`src/rtl/jtdsp16_pbus_host.sv`:
```
// jtdsp16_pbus_host: external-device end of the DSP16 parallel port in active mode.
// The DSP owns the strobes (pods_n / pids_n); this block reacts to their falling
// edges. DSP output words go into an RX FIFO that the host drains. Host words
// go into a TX FIFO whose head is always presented on pbus_out.
//
// Ports:
//   clk, rst              single clock, async active-high reset
//   pbus_in, psel         DSP output data and peripheral select (PDX0/PDX1)
//   pbus_out              TX FIFO head, registered (0 when empty)
//   pods_n, pids_n        DSP output/input data strobes, active low
//   host_addr/din/we/rd   host access: 0 status, 1 RX data, 2 TX data, 3 control
//   host_dout             host read data, combinational on host_addr
//   host_irq, dsp_irq     registered interrupt requests
module jtdsp16_pbus_host #(
  parameter int AW = 2
) (
  input  logic        clk,
  input  logic        rst,
  input  logic [15:0] pbus_in,
  output logic [15:0] pbus_out,
  input  logic        pods_n,
  input  logic        pids_n,
  input  logic        psel,
  input  logic [15:0] host_din,
  output logic [15:0] host_dout,
  input  logic [1:0]  host_addr,
  input  logic        host_we,
  input  logic        host_rd,
  output logic        host_irq,
  output logic        dsp_irq
);

  localparam logic [AW:0]   CNT_ONE = {{AW{1'b0}}, 1'b1};
  localparam logic [AW-1:0] PTR_ONE = {{(AW-1){1'b0}}, 1'b1};

  logic [16:0]   rx_mem_q [0:(1<<AW)-1];
  logic [15:0]   tx_mem_q [0:(1<<AW)-1];

  logic [AW-1:0] rx_wr_q, rx_wr_d, rx_rd_q, rx_rd_d;
  logic [AW-1:0] tx_wr_q, tx_wr_d, tx_rd_q, tx_rd_d;
  logic [AW:0]   rx_cnt_q, rx_cnt_d, tx_cnt_q, tx_cnt_d;
  logic          pods_q, pids_q, arm_q;
  logic [1:0]    ctrl_q, ctrl_d;
  logic          rx_ovf_q, rx_ovf_d, tx_unf_q, tx_unf_d;
  logic          last_psel_q, last_psel_d;
  logic [15:0]   pbus_out_q, pbus_out_d;
  logic          host_irq_q, dsp_irq_q;

  logic          rx_empty, rx_full, tx_empty, tx_full;
  logic          pods_fall, pids_fall;
  logic          rx_push, rx_pop, tx_push, tx_pop, stat_clr;
  logic [16:0]   rx_head;
  logic [15:0]   status;

  // arm_q masks the first cycle after reset so a strobe already low at
  // release is not mistaken for a fall.
  assign pods_fall = arm_q & pods_q & ~pods_n;
  assign pids_fall = arm_q & pids_q & ~pids_n;

  assign rx_empty = (rx_cnt_q == '0);
  assign rx_full  = rx_cnt_q[AW];
  assign tx_empty = (tx_cnt_q == '0);
  assign tx_full  = tx_cnt_q[AW];

  // A pop frees a slot in the same cycle, so a full FIFO still accepts a push
  // when it is popped simultaneously.
  assign rx_pop   = host_rd & (host_addr == 2'd1) & ~rx_empty;
  assign rx_push  = pods_fall & (~rx_full | rx_pop);
  assign tx_pop   = pids_fall & ~tx_empty;
  assign tx_push  = host_we & (host_addr == 2'd2) & (~tx_full | tx_pop);
  assign stat_clr = host_rd & (host_addr == 2'd0);

  assign rx_head = rx_empty ? 17'd0 : rx_mem_q[rx_rd_q];
  assign status  = {8'h00, last_psel_q, rx_head[16], tx_unf_q, rx_ovf_q,
                    tx_full, tx_empty, rx_full, rx_empty};

  always_comb begin
    host_dout = 16'h0000;
    case (host_addr)
      2'd0:    host_dout = status;
      2'd1:    host_dout = rx_head[15:0];
      2'd2:    host_dout = pbus_out_q;
      default: host_dout = {14'd0, ctrl_q};
    endcase
  end

  always_comb begin
    rx_wr_d     = rx_push ? rx_wr_q + PTR_ONE : rx_wr_q;
    rx_rd_d     = rx_pop  ? rx_rd_q + PTR_ONE : rx_rd_q;
    tx_wr_d     = tx_push ? tx_wr_q + PTR_ONE : tx_wr_q;
    tx_rd_d     = tx_pop  ? tx_rd_q + PTR_ONE : tx_rd_q;
    rx_cnt_d    = rx_cnt_q;
    tx_cnt_d    = tx_cnt_q;
    if (rx_push && !rx_pop) rx_cnt_d = rx_cnt_q + CNT_ONE;
    if (!rx_push && rx_pop) rx_cnt_d = rx_cnt_q - CNT_ONE;
    if (tx_push && !tx_pop) tx_cnt_d = tx_cnt_q + CNT_ONE;
    if (!tx_push && tx_pop) tx_cnt_d = tx_cnt_q - CNT_ONE;

    // Set wins over a same-cycle status-read clear.
    rx_ovf_d    = (rx_ovf_q & ~stat_clr) | (pods_fall & rx_full & ~rx_pop);
    tx_unf_d    = (tx_unf_q & ~stat_clr) | (pids_fall & tx_empty);
    last_psel_d = pids_fall ? psel : last_psel_q;
    ctrl_d      = (host_we && host_addr == 2'd3) ? host_din[1:0] : ctrl_q;

    // The DSP samples pbus_out on the same edge its strobe falls, so the next
    // head is precomputed; a word written into the slot that becomes the head
    // this cycle is forwarded because the memory write is not visible yet.
    if (tx_cnt_d == '0)
      pbus_out_d = 16'h0000;
    else if (tx_push && tx_wr_q == tx_rd_d)
      pbus_out_d = host_din;
    else
      pbus_out_d = tx_mem_q[tx_rd_d];
  end

  always_ff @(posedge clk) begin
    if (rx_push) rx_mem_q[rx_wr_q] <= {psel, pbus_in};
    if (tx_push) tx_mem_q[tx_wr_q] <= host_din;
  end

  always_ff @(posedge clk or posedge rst) begin
    if (rst) begin
      rx_wr_q     <= '0;
      rx_rd_q     <= '0;
      tx_wr_q     <= '0;
      tx_rd_q     <= '0;
      rx_cnt_q    <= '0;
      tx_cnt_q    <= '0;
      pods_q      <= 1'b1;
      pids_q      <= 1'b1;
      arm_q       <= 1'b0;
      ctrl_q      <= 2'b00;
      rx_ovf_q    <= 1'b0;
      tx_unf_q    <= 1'b0;
      last_psel_q <= 1'b0;
      pbus_out_q  <= 16'h0000;
      host_irq_q  <= 1'b0;
      dsp_irq_q   <= 1'b0;
    end else begin
      rx_wr_q     <= rx_wr_d;
      rx_rd_q     <= rx_rd_d;
      tx_wr_q     <= tx_wr_d;
      tx_rd_q     <= tx_rd_d;
      rx_cnt_q    <= rx_cnt_d;
      tx_cnt_q    <= tx_cnt_d;
      pods_q      <= pods_n;
      pids_q      <= pids_n;
      arm_q       <= 1'b1;
      ctrl_q      <= ctrl_d;
      rx_ovf_q    <= rx_ovf_d;
      tx_unf_q    <= tx_unf_d;
      last_psel_q <= last_psel_d;
      pbus_out_q  <= pbus_out_d;
      // Interrupts follow the current FIFO state, one cycle behind it.
      host_irq_q  <= ctrl_q[0] & ~rx_empty;
      dsp_irq_q   <= ctrl_q[1] & ~tx_empty;
    end
  end

  assign pbus_out = pbus_out_q;
  assign host_irq = host_irq_q;
  assign dsp_irq  = dsp_irq_q;

endmodule

```
`config.mk`:
```
export PLATFORM = asap7
export DESIGN_NAME = jtdsp16_pbus_host
export DESIGN_NICKNAME = d
export VERILOG_FILES = /design/src/rtl/jtdsp16_pbus_host.sv
export SDC_FILE = /design/constraint.sdc
export NUM_CORES = 1
export LEC_CHECK = 0
export ABC_AREA = 1
export ABC_CLOCK_PERIOD_IN_PS = 624
export CORE_MARGIN = 2
export CORE_UTILIZATION = 45
export CORNER = BC
export CTS_CLUSTER_DIAMETER = 10
export DETAILED_ROUTE_END_ITERATION = 7
export DONT_BUFFER_PORTS = 1
export SLEW_MARGIN = 20
export SYNTH_ARGS = -nofsm -noshare
export SYNTH_HDL_FRONTEND = slang
export SYNTH_SLANG_ARGS = --single-unit
export TNS_END_PERCENT = 50
```
`constraint.sdc`:
```
# times in ps, capacitances in fF
create_clock -name clk -period 624 [get_ports clk]
set_clock_uncertainty 10 [all_clocks]
set_input_delay 124.8 -clock clk [delete_from_list [all_inputs] [get_ports clk]]
set_output_delay 124.8 -clock clk [all_outputs]
set_load 1 [all_outputs]
```
# After elaboration in Yosys (flattened, before gate mapping)
# Memory sizes are Yosys's and may differ from the RTL's.
# Cells that the tools add are included.
# classes
add_sub_neg	8
eq_ne	4
n_mux	13
n_bitwise	30
reduce_logical	15
# op_table
operator	n
16-bit case mux with 3 select lines	1
16-bit 2-to-1 mux	2
1-bit bitwise AND	18
17-bit 2-to-1 mux	1
3-bit 2-to-1 mux	4
3-bit logical NOT	3
2-bit by 1-bit adder with 2-bit output, second input constant	4
1-bit NOT	8
3-bit by 1-bit adder with 3-bit output, second input constant	2
1-bit logical AND	6
3-bit by 1-bit subtractor with 3-bit output, second input constant	2
2-bit equality test, second input constant	2
1-bit logical NOT	4
1-bit 2-to-1 mux	4
1-bit OR	4
2-bit by 1-bit equality test with 1-bit output, second input constant	1
2-bit equality test	1
2-bit logical NOT	1
2-bit 2-to-1 mux	1
2-bit nonzero test	1
# word_totals
reg_bits	40
mem_bits_rw	132
in_bits	41
out_inout_bits	34
elab_cells	88
n_memories	2
# memory_table
memory	words	word_bits	read_ports	rd_clocked_by_memory_dff	write_ports	line	rtl
rx_mem_q	4	17	1	0	1	36	logic [16:0] rx_mem_q [0:(1<<AW)-1];
tx_mem_q	4	16	1	0	1	37	logic [15:0] tx_mem_q [0:(1<<AW)-1];

# Depth between registers and ports, before layout
# Gate-level depths: netlist of the first run.
# logic_depth
depth_word	10
depth_mapped	11
depth_no_buf	10

# Worst setup path after synthesis of the first run
# OpenSTA, ideal clock, no wires.
# synth_path
path_kind	input -> output
start	in host_addr[1]
end	out host_dout[2]
arrival_time_ps	234.8
required_ps	489.2
path_slack_ps	254.4
path_stages	7
cell_sequence	BUFx3 > INVx1 > NAND2x1 > NOR2x1 > INVx1 > AOI21x1 > AO221x1
# synth_via
elab_chain_len	2
elab_cells_between_ends	4
classes_between	2 x eq/ne; 1 x mux; 1 x reduce/logical
# synth_rtl
item	line	rtl
from (decl)	26	input logic [1:0] host_addr,
2-bit equality test, or another cell as far along	79	case (host_addr)
16-bit case mux with 3 select lines (*)	79	
to (decl)	25	output logic [15:0] host_dout,
# Mark *: on every way between the ends. The rest lies on a longest branch, timed or not.

# Worst setup path in the final report of the first run
# layout_path
start	reg rx_rd_q[1]
end	out host_dout[6]
# layout_via
elab_chain_len	3
# layout_rtl
item	line	rtl
from (decl)	39	logic [AW-1:0] rx_wr_q, rx_wr_d, rx_rd_q, rx_rd_d;
from (signal assigned)	141	rx_rd_q <= rx_rd_d;
memory 4 x 17 bit	--	
17-bit 2-to-1 mux	73	assign rx_head = rx_empty ? 17'd0 : rx_mem_q[rx_rd_q];
16-bit case mux with 3 select lines	79	
# No other way between the ends.

==> results.md, run 1 <==
- The run finished with clean final reports.
- After synthesis the cells add up to roughly 130 um2.
- The clock net in this run drives a total of 172 sinks.
- The floorplan step defined a die boundary enclosing 437 um2.
- For this run, the leading register cell type out of synthesis is DFFHQNx1.
- The number of instances resized during post-cts repair is 0.
- OpenSTA, run right after detailed placement, puts the worst setup slack at 186 ps.
- The maximum clock frequency is 1.97 GHz.
- The worst pin sits at a relative slew slack of 0.213.
- The die is 20.9 um wide.
- The synthesized netlist contains 34 unique library cells.
- Detailed placement ended at an HPWL of between 1.5 and 2 mm.
- The final instance count without filler cells is between 1,000 and 1,500.
- Entering global routing, the biggest net connects 41 pins.
- The hold violation count in the final report was 0.
- The portion of synthesized cell area occupied by the leading cell type is 0.300.
- The number of hold buffers added after cts is 0.
- For this design the static power due to leakage is just over 0.07 uW.
- Setup repair after global routing left no endpoint under its margin.
- The sort of element at the end of the critical path is an output port.
- The count of input and output buffers is 0.
- In this run the core area contains 61 standard-cell rows.
- CTS built an H-tree with a depth of 4.
- The maximum fanout count along the critical path is 30.
- In this run, CTS created clock tree buffers numbering 17.
- The clock passes through at most 2 buffers.
- The number of antenna diodes in the final layout is 0.
- The number of synthesized register bits is 172.
- Setup violations remaining at the end of the flow were counted as 0.
- Once detail routing completed, the nets flagged for antenna violations numbered 0.
- Across every metal layer, demand over resource in global routing totals 0.0749.
- In the synthesized netlist the async set-or-reset flop fraction comes to 0.233.
- The cell count after placement is 1,070.
- The worst path arrival time is 373 ps.
- The layout filler cell count is around 1,400.
- The startpoint kind of the worst setup timing path is a flop.
- The initial standard-cell utilization of the core is 0.465.
- Before antenna repair, the detailed router went through 4 iterations.
- The count of max-cap constraint violations is 0.
- The die span in y is 20.9 um.
- The register clock-pin slew on the reported worst setup and hold paths is 15 ps.
- The worst hold path begins at pids_n.
- The starting DRC count in detailed routing is roughly 140.
- The first global-routing pass estimated 4.07 mm of wire.
- For the final routed database, the setup TNS stands at 0 ps.
- For the worst-skew pair, the clock arrives at the later sink with an insertion delay of 69 ps.
- The count of unresolved DRC violations after routing is 0.
- By startpoint and endpoint, the worst setup path is classified as flop to output port.
- In this run the post-CTS setup repair buffer count came out at 0.
- Dividing total power by cell area gives a power density of 17,000 nW/um2.
- In the post-synthesis netlist, the cell with the most instances is NAND2x1.
- The top-level I/O count is 75.
- Counting instances in the post-synthesis netlist gives the leading cell types as NAND2x1, DFFHQNx1, AO21x1.
- TritonCTS built the clock tree.
- The max-slew violation count is 0.
- The sequential fraction of the synthesis area is 0.418.
- The fraction of layout cells with a size suffix above 1 is 0.184.
- After detailed routing, the number of vias per cell comes to ~7.3.
- Summing all multi-input logic gate instances after layout gives ~65 um2.
- Summed over all layers, the global routing overflow is 0.
- In this run the critical register-to-register path is launched from arm_q.
- Detailed routing inserted a total of 8,009 vias.
- The ratio of final minimum period to clock period is 0.813.
- The wire length per cell is 2.41 um.
- The cell accounting for the most synthesized area is DFFHQNx1.
- The total wirelength of the detailed-routed design is 2.66 mm.
- The routed design could run at a clock period as short as 508 ps.
- CTS placed an instance of BUFx4 at the clock tree root.
- The placeable core area is 277 um2.
- The number of global-route vias before repair was 7,068.
- The peak ir drop on the vdd network is 4.57 mV.
- The worst path meets setup with 116 ps of slack.
- The routability congestion estimate is 0.523.
- The number of synthesis warnings is 1.
- By area the synthesized netlist is led by DFFHQNx1, DFFASRHQNx1, NAND2x1, AOI21x1, OA21x2.
- Each instance of the synthesized netlist takes up on average around 0.13 um2.
- The origin of the worst setup path is rx_rd_q[1].
- The net total in the final layout is 1,008.
- Compared with the post-synthesis result, the final layout area differs by 4.52%.
- Data on the critical path is required at its endpoint by 489 ps.
- Summing all flip-flop and latch instances after layout gives 53.7 um2.
- For the pin with the worst max-slew slack, the measured transition is 252 ps.
- The worst min-delay path class is primary input to flop.
- The instance count of the mapped netlist is 964.
path summary, 6_finish.rpt:
kind                           endpoint  slack (ps)  cells after the start
max in group asynchronous        pids_q         495                      2
min in group asynchronous      host_irq          60                      2
setup reg to reg            pbus_out[0]         287                      8
setup / recovery           host_dout[6]         116                      6
hold reg to reg             rx_cnt_q[2]          33                      1
hold / removal                   pids_q          33                      0
through the flow:
step | hold WS [ps] | instance area, um2 | utilization | power [uW]
after detailed placement | 33.0 | 129 | 0.467 | 1930
after CTS | 33.2 | 134 | 0.486 | 2290
after global placement | 32.9 | 129 | 0.467 | 1930
after global routing | 29.5 | 134 | 0.486 | 2360
final | 32.8 | 134 | 0.486 | 2280
after floorplan | 31.1 | 130 | - | 1840
cells in the final DEF (no fill, tap or decap):
cell type,count
NAND2x1,133
DFFHQNx1,132
AO21x1,109
INVx1,101
OA21x2,97
AOI21x1,94
NOR2x1,62
OAI21x1,42
TIEHIx1,41
DFFASRHQNx1,40
NAND3x1,19
NAND2x2,18
BUFx10,16
XOR2x2,10
AO32x1,10
AO221x1,7
BUFx3,7
INVx5,6
AND2x2,5
AND3x1,5
NOR2x2,3
NOR3x1,2
INVx2,2
OR3x1,2
BUFx4,2
INVx6,2
BUFx12,2
INVx3,2
NOR3x2,1
AOI22x1,1
AND3x4,1
NAND3x2,1
AO31x2,1
OR2x2,1
AO21x2,1
OA211x2,1
BUFx4f,1
report_power, final:
group	internal, uW	total (uW)	switching (uW)
combinational	481	1010	530
clock	193	367	174
sequential	753	900	147
total	1430	2280	850
kinds of logic after synthesis:
| kind of cell | Yosys count | synth area share |
|---|---|---|
| flops | 172 | 0.418 |
| compound gates | 363 | 0.296 |
| xor+xnor | 10 | 0.0125 |
| buf+inv | 165 | 0.0755 |
| other cells | 1 | 0.000340 |
| simple gates | 253 | 0.198 |
critical path, stage by stage (launching register included):
cell and delay [ps]:
DFFASRHQNx1 107, INVx1 104, AO21x1 33, AO21x1 16, AO21x1 15, AO21x1 19, OAI21x1 8
flip-flops by register name, summed over array words and instances (netlist names):
signal       cells
arm_q            1
ctrl_q           2
rx_mem_q        68
pids_q           1
tx_unf_q         1
tx_mem_q        64
tx_wr_q          2
pbus_out        16
rx_cnt_q         3
last_psel_q      1
tx_cnt_q         3
rx_ovf_q         1
host_irq         1
tx_rd_q          2
rx_wr_q          2
dsp_irq          1
rx_rd_q          2
pods_q           1
final cells by class:
class                      instances  share of cell area
tap                              122              0.0265
clock inverter                    11             0.00782
clock buffer                      21              0.0302
inverter                         102              0.0333
sequential                       172               0.400
timing repair buffer               7             0.00456
tie                               41              0.0134
multi-input combinational        626               0.485
per-layer routing:
| layer | up-vias | wire [um] | GRT usage |
|---|---|---|---|
| M1 | 3131 | - | - |
| M7 | - | 0 | 0 |
| M5 | 0 | 93 | 0.0218 |
| M4 | 79 | 220 | 0.0259 |
| M6 | 0 | 0 | 0 |
| M2 | 4442 | 1060 | 0.169 |
| M3 | 357 | 1280 | 0.149 |
No activity file was read; power rests on OpenSTA's default activity.
==> run 2: changes to the inputs <==
--- a/config.mk
+++ b/config.mk
@@ -6,7 +6,7 @@
 export NUM_CORES = 1
 export LEC_CHECK = 0
 export ABC_AREA = 1
-export ABC_CLOCK_PERIOD_IN_PS = 624
+export ABC_CLOCK_PERIOD_IN_PS = 469
 export CORE_MARGIN = 2
 export CORE_UTILIZATION = 45
 export CORNER = BC
==> constraint.sdc (replaced) <==
# times in ps, capacitances in fF
create_clock -name clk -period 469 [get_ports clk]
set_clock_uncertainty 10 [all_clocks]
set_input_delay 93.8 -clock clk [delete_from_list [all_inputs] [get_ports clk]]
set_output_delay 93.8 -clock clk [all_outputs]
set_load 1 [all_outputs]
==> results.md, run 2 (synthesized netlist as in run 1, its figures left out) <==
- The number of instances resized during post-cts repair is 0 (unchanged).
- The root buffer cell chosen for the clock tree is BUFx4.
- The worst min-delay path class is primary input to flop.
- The top-level I/O count is 75 (unchanged).
- The maximum single-stage delay on the critical path was 72 ps (-35 ps).
- The via total after detailed routing is 8,048 (+0.49%).
- The fraction of layout cells with a size suffix above 1 is 0.189 (+0.00579).
- The depth of the CTS H-tree came to 4 (unchanged).
- STA classifies the critical path startpoint as a flop.
- The worst-case clock buffer depth is 2 (unchanged).
- The wire length per cell came to 2.33 um (-3.1%).
- The count of input and output buffers was 0 (unchanged).
- The number of hold buffers added after cts is 0 (unchanged).
- The number of clock sinks is 172 (unchanged).
- The buffer count from post-CTS setup fixing is 0 (unchanged).
- The net total in the final layout is 1,015 (+0.69%).
- Setup repair after global routing left no endpoint under its margin.
- The reported leakage power is 0.0740 uW (+2.4%).
- The run finished with clean final reports.
- The number of cell rows is 61 (unchanged).
- The ratio of routed vias to standard cells is 7.26 (-0.15%).
- The initial standard-cell utilization of the core is 0.465 (unchanged).
- The post-layout minimum cycle time is 405 ps.
- The antenna diode count was 0 (unchanged).
- The count of unresolved DRC violations after routing was 0 (unchanged).
- The power density normalized to cell area came to 22,700 nW/um2 (+34%).
- The starting DRC count in detailed routing is 153 (+7.7%).
- On the critical path, the stage with the largest delay is an instance of INVx1.
- The latest clock arrival within the worst-skew pair is 64 ps (-5 ps).
- The remaining global-route overflow is 0 (unchanged).
- Walking the worst path, the cells encountered are BUFx3, INVx1, AO21x1, AO21x1, AO21x1, AO21x1, OAI21x1.
- The peak ir drop on the vdd network is 5.08 mV (+11%).
- The hold violation count in the final report came to 0 (unchanged).
- The wire length of the first global-routing pass came to 3.97 mm (-2.5%).
- The layout filler cell count is 1,448 (+0.84%).
- The worst max-slew margin expressed relative to the limit came to 0.225 (+0.0123).
- The total power of the final layout is 3070 uW (+35%).
- The most numerous cell type found on the critical path is AO21x1.
- The clock tree from TritonCTS is done.
- The wire length on M2 is 1.07 mm (+0.76%).
- Leaving out fill and tap cells, the most frequent cell in the layout is NAND2x1.
- The required time of the critical path was 365 ps (-124 ps).
- The detailed-routed wire length on M3 is 1.23 mm (-3.7%).
- Dividing the final minimum period by the clock period gives 0.862.
- The horizontal die dimension is 20.9 um (unchanged).
- The total wirelength of the detailed-routed design is 2.59 mm (-2.5%).
- The all-layer global routing usage is 0.0721 (-0.00278).
- In the layout the commonest cells are NAND2x1, DFFHQNx1, AO21x1.
- The worst setup path is captured at an output port.
- The count of max-cap constraint violations is 0 (unchanged).
- The setup total negative slack is 0 ps (unchanged).
- The top register by number of flip-flops is rx_mem_q.
- The placeable core area is 277 um2 (unchanged).
- The count of final setup violators came to 0 (unchanged).
- The number of flip-flops in the largest register was 68 (unchanged).
- The die area is 437 um2 (unchanged).
- The number of search-and-repair iterations in the first detailed-routing pass is 3 (-1).
- The layout-stage area growth over the synthesis result is 5.54%.
- The number of nets still failing antenna checks after routing came to 0 (unchanged).
- The M4 routed wirelength is 203 um (-7.7%).
- The worst path arrival time is 301 ps (-72 ps).
- The maximum number of pins on one net before global-route repair was 35 (-15%).
- The total clock buffers created by CTS is 17 (unchanged).
- The transition at the pin with the smallest max-transition slack was 248 ps (-3.93 ps).
- The max-slew violation count came to 0 (unchanged).
- The number of global-route vias before repair is 7,066 (-0.028%).
- The die span in y is 20.9 um (unchanged).
- The maximum fanout count along the critical path is 30 (unchanged).
- The register clock-pin slew on the reported worst setup and hold paths is 14 ps (about the same).
- The routability congestion estimate came to 0.550 (+5.1%).
- The maximum clock frequency is 2.47 GHz.
- The critical path class is flop to output port.
- The placed wire-length estimate after detailed placement came to 1.80 mm (+1.8%).
[run 2: changes by cell type in the layout (fill, tap and decap cells not counted), sizes merged]
cell	previous run	this run
INV	113	108
BUF	28	40
[run 2: worst paths after layout]
kind | slack (ps) | end | cells past startpoint | from
worst max-delay path | 64 | host_dout[6] | 7 | rx_rd_q[1]
worst min-delay path | 7 | pods_q | 0 | pods_n
worst max register to register | 146 | pbus_out[1] | 8 | arm_q
worst min register to register | 32 | dsp_irq | 1 | ctrl_q[1]
max in group asynchronous | 349 | pids_q | 2 | rst
min in group asynchronous | 18 | dsp_irq | 1 | rst
[run 2: power breakdown]
group / switching [uW] / internal, uW
logic: 716 / 641
clock network: 219 / 316
registers: 181 / 1000
[run 2: cell type report]
cell class	count	area, um2	area share
Tie cell	41	1.79	0.0132
Clock inverter	6	0.539	0.00398
Timing Repair Buffer	14	1.28	0.00946
Multi-Input combinational cell	626	65.1	0.480
Clock buffer	26	5.21	0.0384
Sequential cell	172	53.7	0.396
Inverter	102	4.48	0.0330
Tap cell	122	3.56	0.0262
[run 2: critical path: cells and delay by family, from the launching register on]
kind / cells / cell delay, ps
flops: 1 / 40
buf+inv: 2 / 104
compound gates: 5 / 88
[run 2: stage by stage]
stage / instances / utilization / worst slack [ps] / hold slack (ps) / cell area (um2)
after floorplan: 1004 / - / 161 / 31.1 / 130
after global placement: 1077 / 0.470 / 126 / 32.9 / 130
after detailed placement: 1077 / 0.470 / 124 / 33.0 / 130
after CTS: 1109 / 0.490 / 62.2 / 4.78 / 136
after global routing: 1109 / 0.490 / 51.2 / 1.07 / 136
final: 1109 / 0.490 / 64.5 / 6.62 / 136
[run 2: layer usage]
| metal | GRT usage | vias to the layer above | part of all wire |
|---|---|---|---|
| M1 | - | 3145 | - |
| M2 | 0.171 | 4508 | 0.41 |
| M3 | 0.138 | 321 | 0.48 |
| M4 | 0.0234 | 74 | 0.078 |
| M5 | 0.0206 | 0 | 0.032 |
| M6 | 0 | 0 | 0 |
| M7 | 0 | - | 0 |
==> run 3: changes to the inputs <==
--- a/config.mk
+++ b/config.mk
@@ -7,7 +7,7 @@
 export LEC_CHECK = 0
 export ABC_AREA = 1
 export ABC_CLOCK_PERIOD_IN_PS = 469
-export CORE_MARGIN = 2
+export CORE_MARGIN = 0.75
 export CORE_UTILIZATION = 45
 export CORNER = BC
 export CTS_CLUSTER_DIAMETER = 10
==> results.md, run 3 (synthesized netlist as in run 1, its figures left out) <==
- The largest individual stage delay along the critical path comes from the cell INVx1.
- The library cell used most frequently in the layout, excluding fill and tap cells, is NAND2x1.
- The number of cell rows was 62 (+1.6%).
- The signal on the critical path passes through BUFx3, INVx1, AO21x1, AO21x1, AO21x1, AO21x1, OAI21x1.
- The antenna diode count is 0 (unchanged).
- The horizontal die dimension is 18.4 um (-12%).
- The cell count after placement is 1,079 (+0.19%).
- The count of unresolved DRC violations after routing was 0 (unchanged).
- The setup path with the least slack is of type flop to output port.
- The internal power contribution is 1930 uW (-1.4%).
- The required time of the critical path was 365 ps (about the same).
- The setup slack of the worst register-to-register path came to 150 ps (+4 ps).
- The net switching power came to 1140 uW (+1.7%).
- The number of global-route vias before repair is 7,164 (+1.4%).
- The power density normalized to cell area is 22,500 nW/um2 (-0.72%).
- The net total in the final layout is 1,015 (unchanged).
- The worst min-delay path class is primary input to flop.
- The max-slew violation count is 0 (unchanged).
- The path with the worst hold slack has its endpoint at pods_q.
- The die area is 338 um2 (-22%).
- The total power of the final layout is 3070 uW (-0.28%).
- The wire length on M2 is 1.06 mm (-0.47%).
- The depth of the CTS H-tree is 4 (unchanged).
- The placed wire-length estimate after detailed placement is 1.72 mm (-4.7%).
- The top-level I/O count was 75 (unchanged).
- The buffer count from post-CTS setup fixing is 0 (unchanged).
- The maximum clock frequency is 2.49 GHz (+0.83%).
- The peak ir drop on the vdd network came to 5.50 mV (+8.2%).
- The cell depth of the worst min-delay path is 0 (unchanged).
- The clock tree from TritonCTS is done.
- In this run the critical register-to-register path is launched from tx_cnt_q[0].
- The wire length of the first global-routing pass came to 3.91 mm (-1.6%).
- The worst flop-to-flop path endpoint is pbus_out[1].
- The worst path arrival time was 297 ps (-3 ps).
- The routability congestion estimate is 0.534 (-2.9%).
- The transition at the pin with the smallest max-transition slack came to 236 ps (-12.2 ps).
- The count of max-cap constraint violations came to 0 (unchanged).
- The count of input and output buffers is 0 (unchanged).
- The worst hold path begins at pods_n.
- The switching part of the total is 0.370 (+0.00724).
- The die span in y is 18.4 um (-12%).
- Setup repair after global routing left no endpoint under its margin.
- The cell chosen for the clock root is BUFx4.
- By instance count, the cell type seen most on the critical path is AO21x1.
- The post-layout minimum cycle time is 401 ps (-3.32 ps).
- The all-layer global routing usage is 0.0914 (+0.0193).
- The number of flip-flops in the largest register was 68 (unchanged).
- The setup total negative slack is 0 ps (unchanged).
- The number of clock sinks is 172 (unchanged).
- The worst-case clock buffer depth came to 2 (unchanged).
- The proportion of power drawn by combinational gates came to 0.441 (about the same).
- The M4 routed wirelength is 172 um (-15%).
- The maximum single-stage delay on the critical path is 73 ps (about the same).
- The ratio of final minimum period to clock period is 0.855 (-0.00707).
- The via total after detailed routing is 8,045 (-0.037%).
- The number of hold buffers added after cts is 0 (unchanged).
- The final instance count without filler cells is 1,111 (+0.18%).
- The maximum number of pins on one net before global-route repair was 35 (unchanged).
- The placeable core area is 282 um2 (+2.0%).
- The reported leakage power is 0.0739 uW (about the same).
- The wire length per cell is 2.25 um (-3.5%).
- The worst max-slew margin expressed relative to the limit was 0.263 (+0.0382).
- The hold violation count in the final report was 0 (unchanged).
- The register with the most flip-flops in the final layout is rx_mem_q.
- The run finished with clean final reports.
- The fraction of layout cells with a size suffix above 1 was 0.189 (unchanged).
- The detailed-routed wire length on M3 is 1.21 mm (-2.1%).
- The number of cells on the worst reg-to-reg path is 8 (unchanged).
- The register clock-pin slew on the reported worst setup and hold paths was 15 ps (about the same).
- The utilization after layout is 0.483 (-0.00728).
- STA classifies the critical path startpoint as a flop.
- The ratio of routed vias to standard cells is 7.24 (-0.22%).
- The library cells used most frequently in the layout, excluding fill and tap cells, are NAND2x1, DFFHQNx1, AO21x1.
- The sequential share of power is 0.386 (about the same).
- The layout-stage area growth over the synthesis result is 6.01%.
- The number of search-and-repair iterations in the first detailed-routing pass was 4 (+1).
- The remaining global-route overflow is 0 (unchanged).
- The starting DRC count in detailed routing is 151 (-1.3%).
- The latest clock arrival within the worst-skew pair is 64 ps (about the same).
- The total clock buffers created by CTS is 17 (unchanged).
- The clock share of power was 0.173 (about the same).
- The sort of element at the end of the critical path is an output port.
- The number of nets still failing antenna checks after routing is 0 (unchanged).
- The final hold slack is 7.00 ps (+0.374 ps).
- The total wirelength of the detailed-routed design is 2.50 mm (-3.3%).
- The maximum fanout count along the critical path is 30 (unchanged).
- The initial standard-cell utilization of the core is 0.456 (-0.00896).
- The number of instances resized during post-cts repair came to 0 (unchanged).
- The count of final setup violators is 0 (unchanged).
## run 3: cell count changes in the layout (fill, tap and decap cells not counted), sizes merged
cell / change
INV: +1
BUF: -4
CKINVDC: +3
## run 3: worst max path at each step
stage	from	end	slack, ps	cells past startpoint
after floorplan	host_addr[1]	host_dout[2]	161	7
after global placement	pids_n	pbus_out[0]	126	8
after detailed placement	pids_n	pbus_out[1]	126	8
after CTS	rx_rd_q[1]	host_dout[6]	63	7
after global routing	rx_rd_q[1]	host_dout[6]	54	7
final	rx_rd_q[1]	host_dout[6]	68	7
## run 3: critical path, delay by kind of cell, from the launching register on
family	cells	cell delay, ps
flops	1	40
compound gates	5	88
buf+inv	2	105
## run 3: cell type report
type,instances,area [um2]
multi-input combinational,626,65.1
inverter,102,4.48
clock buffer,22,4.56
tie,41,1.79
sequential,172,53.7
timing repair buffer,14,1.28
clock inverter,10,1.74
fill,1453,146
tap,124,3.62
## run 3: power by group through the flow
stage	clock network, uW	logic, uW	registers (uW)
6_report	530	1350	1180
5_1_grt	551	1420	1200
2_1_floorplan	0	1270	1180
3_3_place_gp	0	1350	1200
3_5_place_dp	0	1360	1200
4_1_cts	536	1360	1190
## run 3: routing by layer
metal  GRT usage  share of wire  up-vias
M1             -              -     3145
M2         0.215           0.42     4514
M3         0.182           0.48      318
M4        0.0289          0.069       68
M5        0.0207          0.024        0
M6             0              0        0
M7             0              0        -
## run 3: stage by stage
| step | instance area [um2] | worst slack, ps |
|---|---|---|
| 3_3_place_gp | 130 | 126 |
| 5_1_grt | 136 | 53.8 |
| 6_report | 136 | 67.8 |
| 3_5_place_dp | 130 | 126 |
| 2_1_floorplan | 130 | 161 |
| 4_1_cts | 136 | 62.5 |
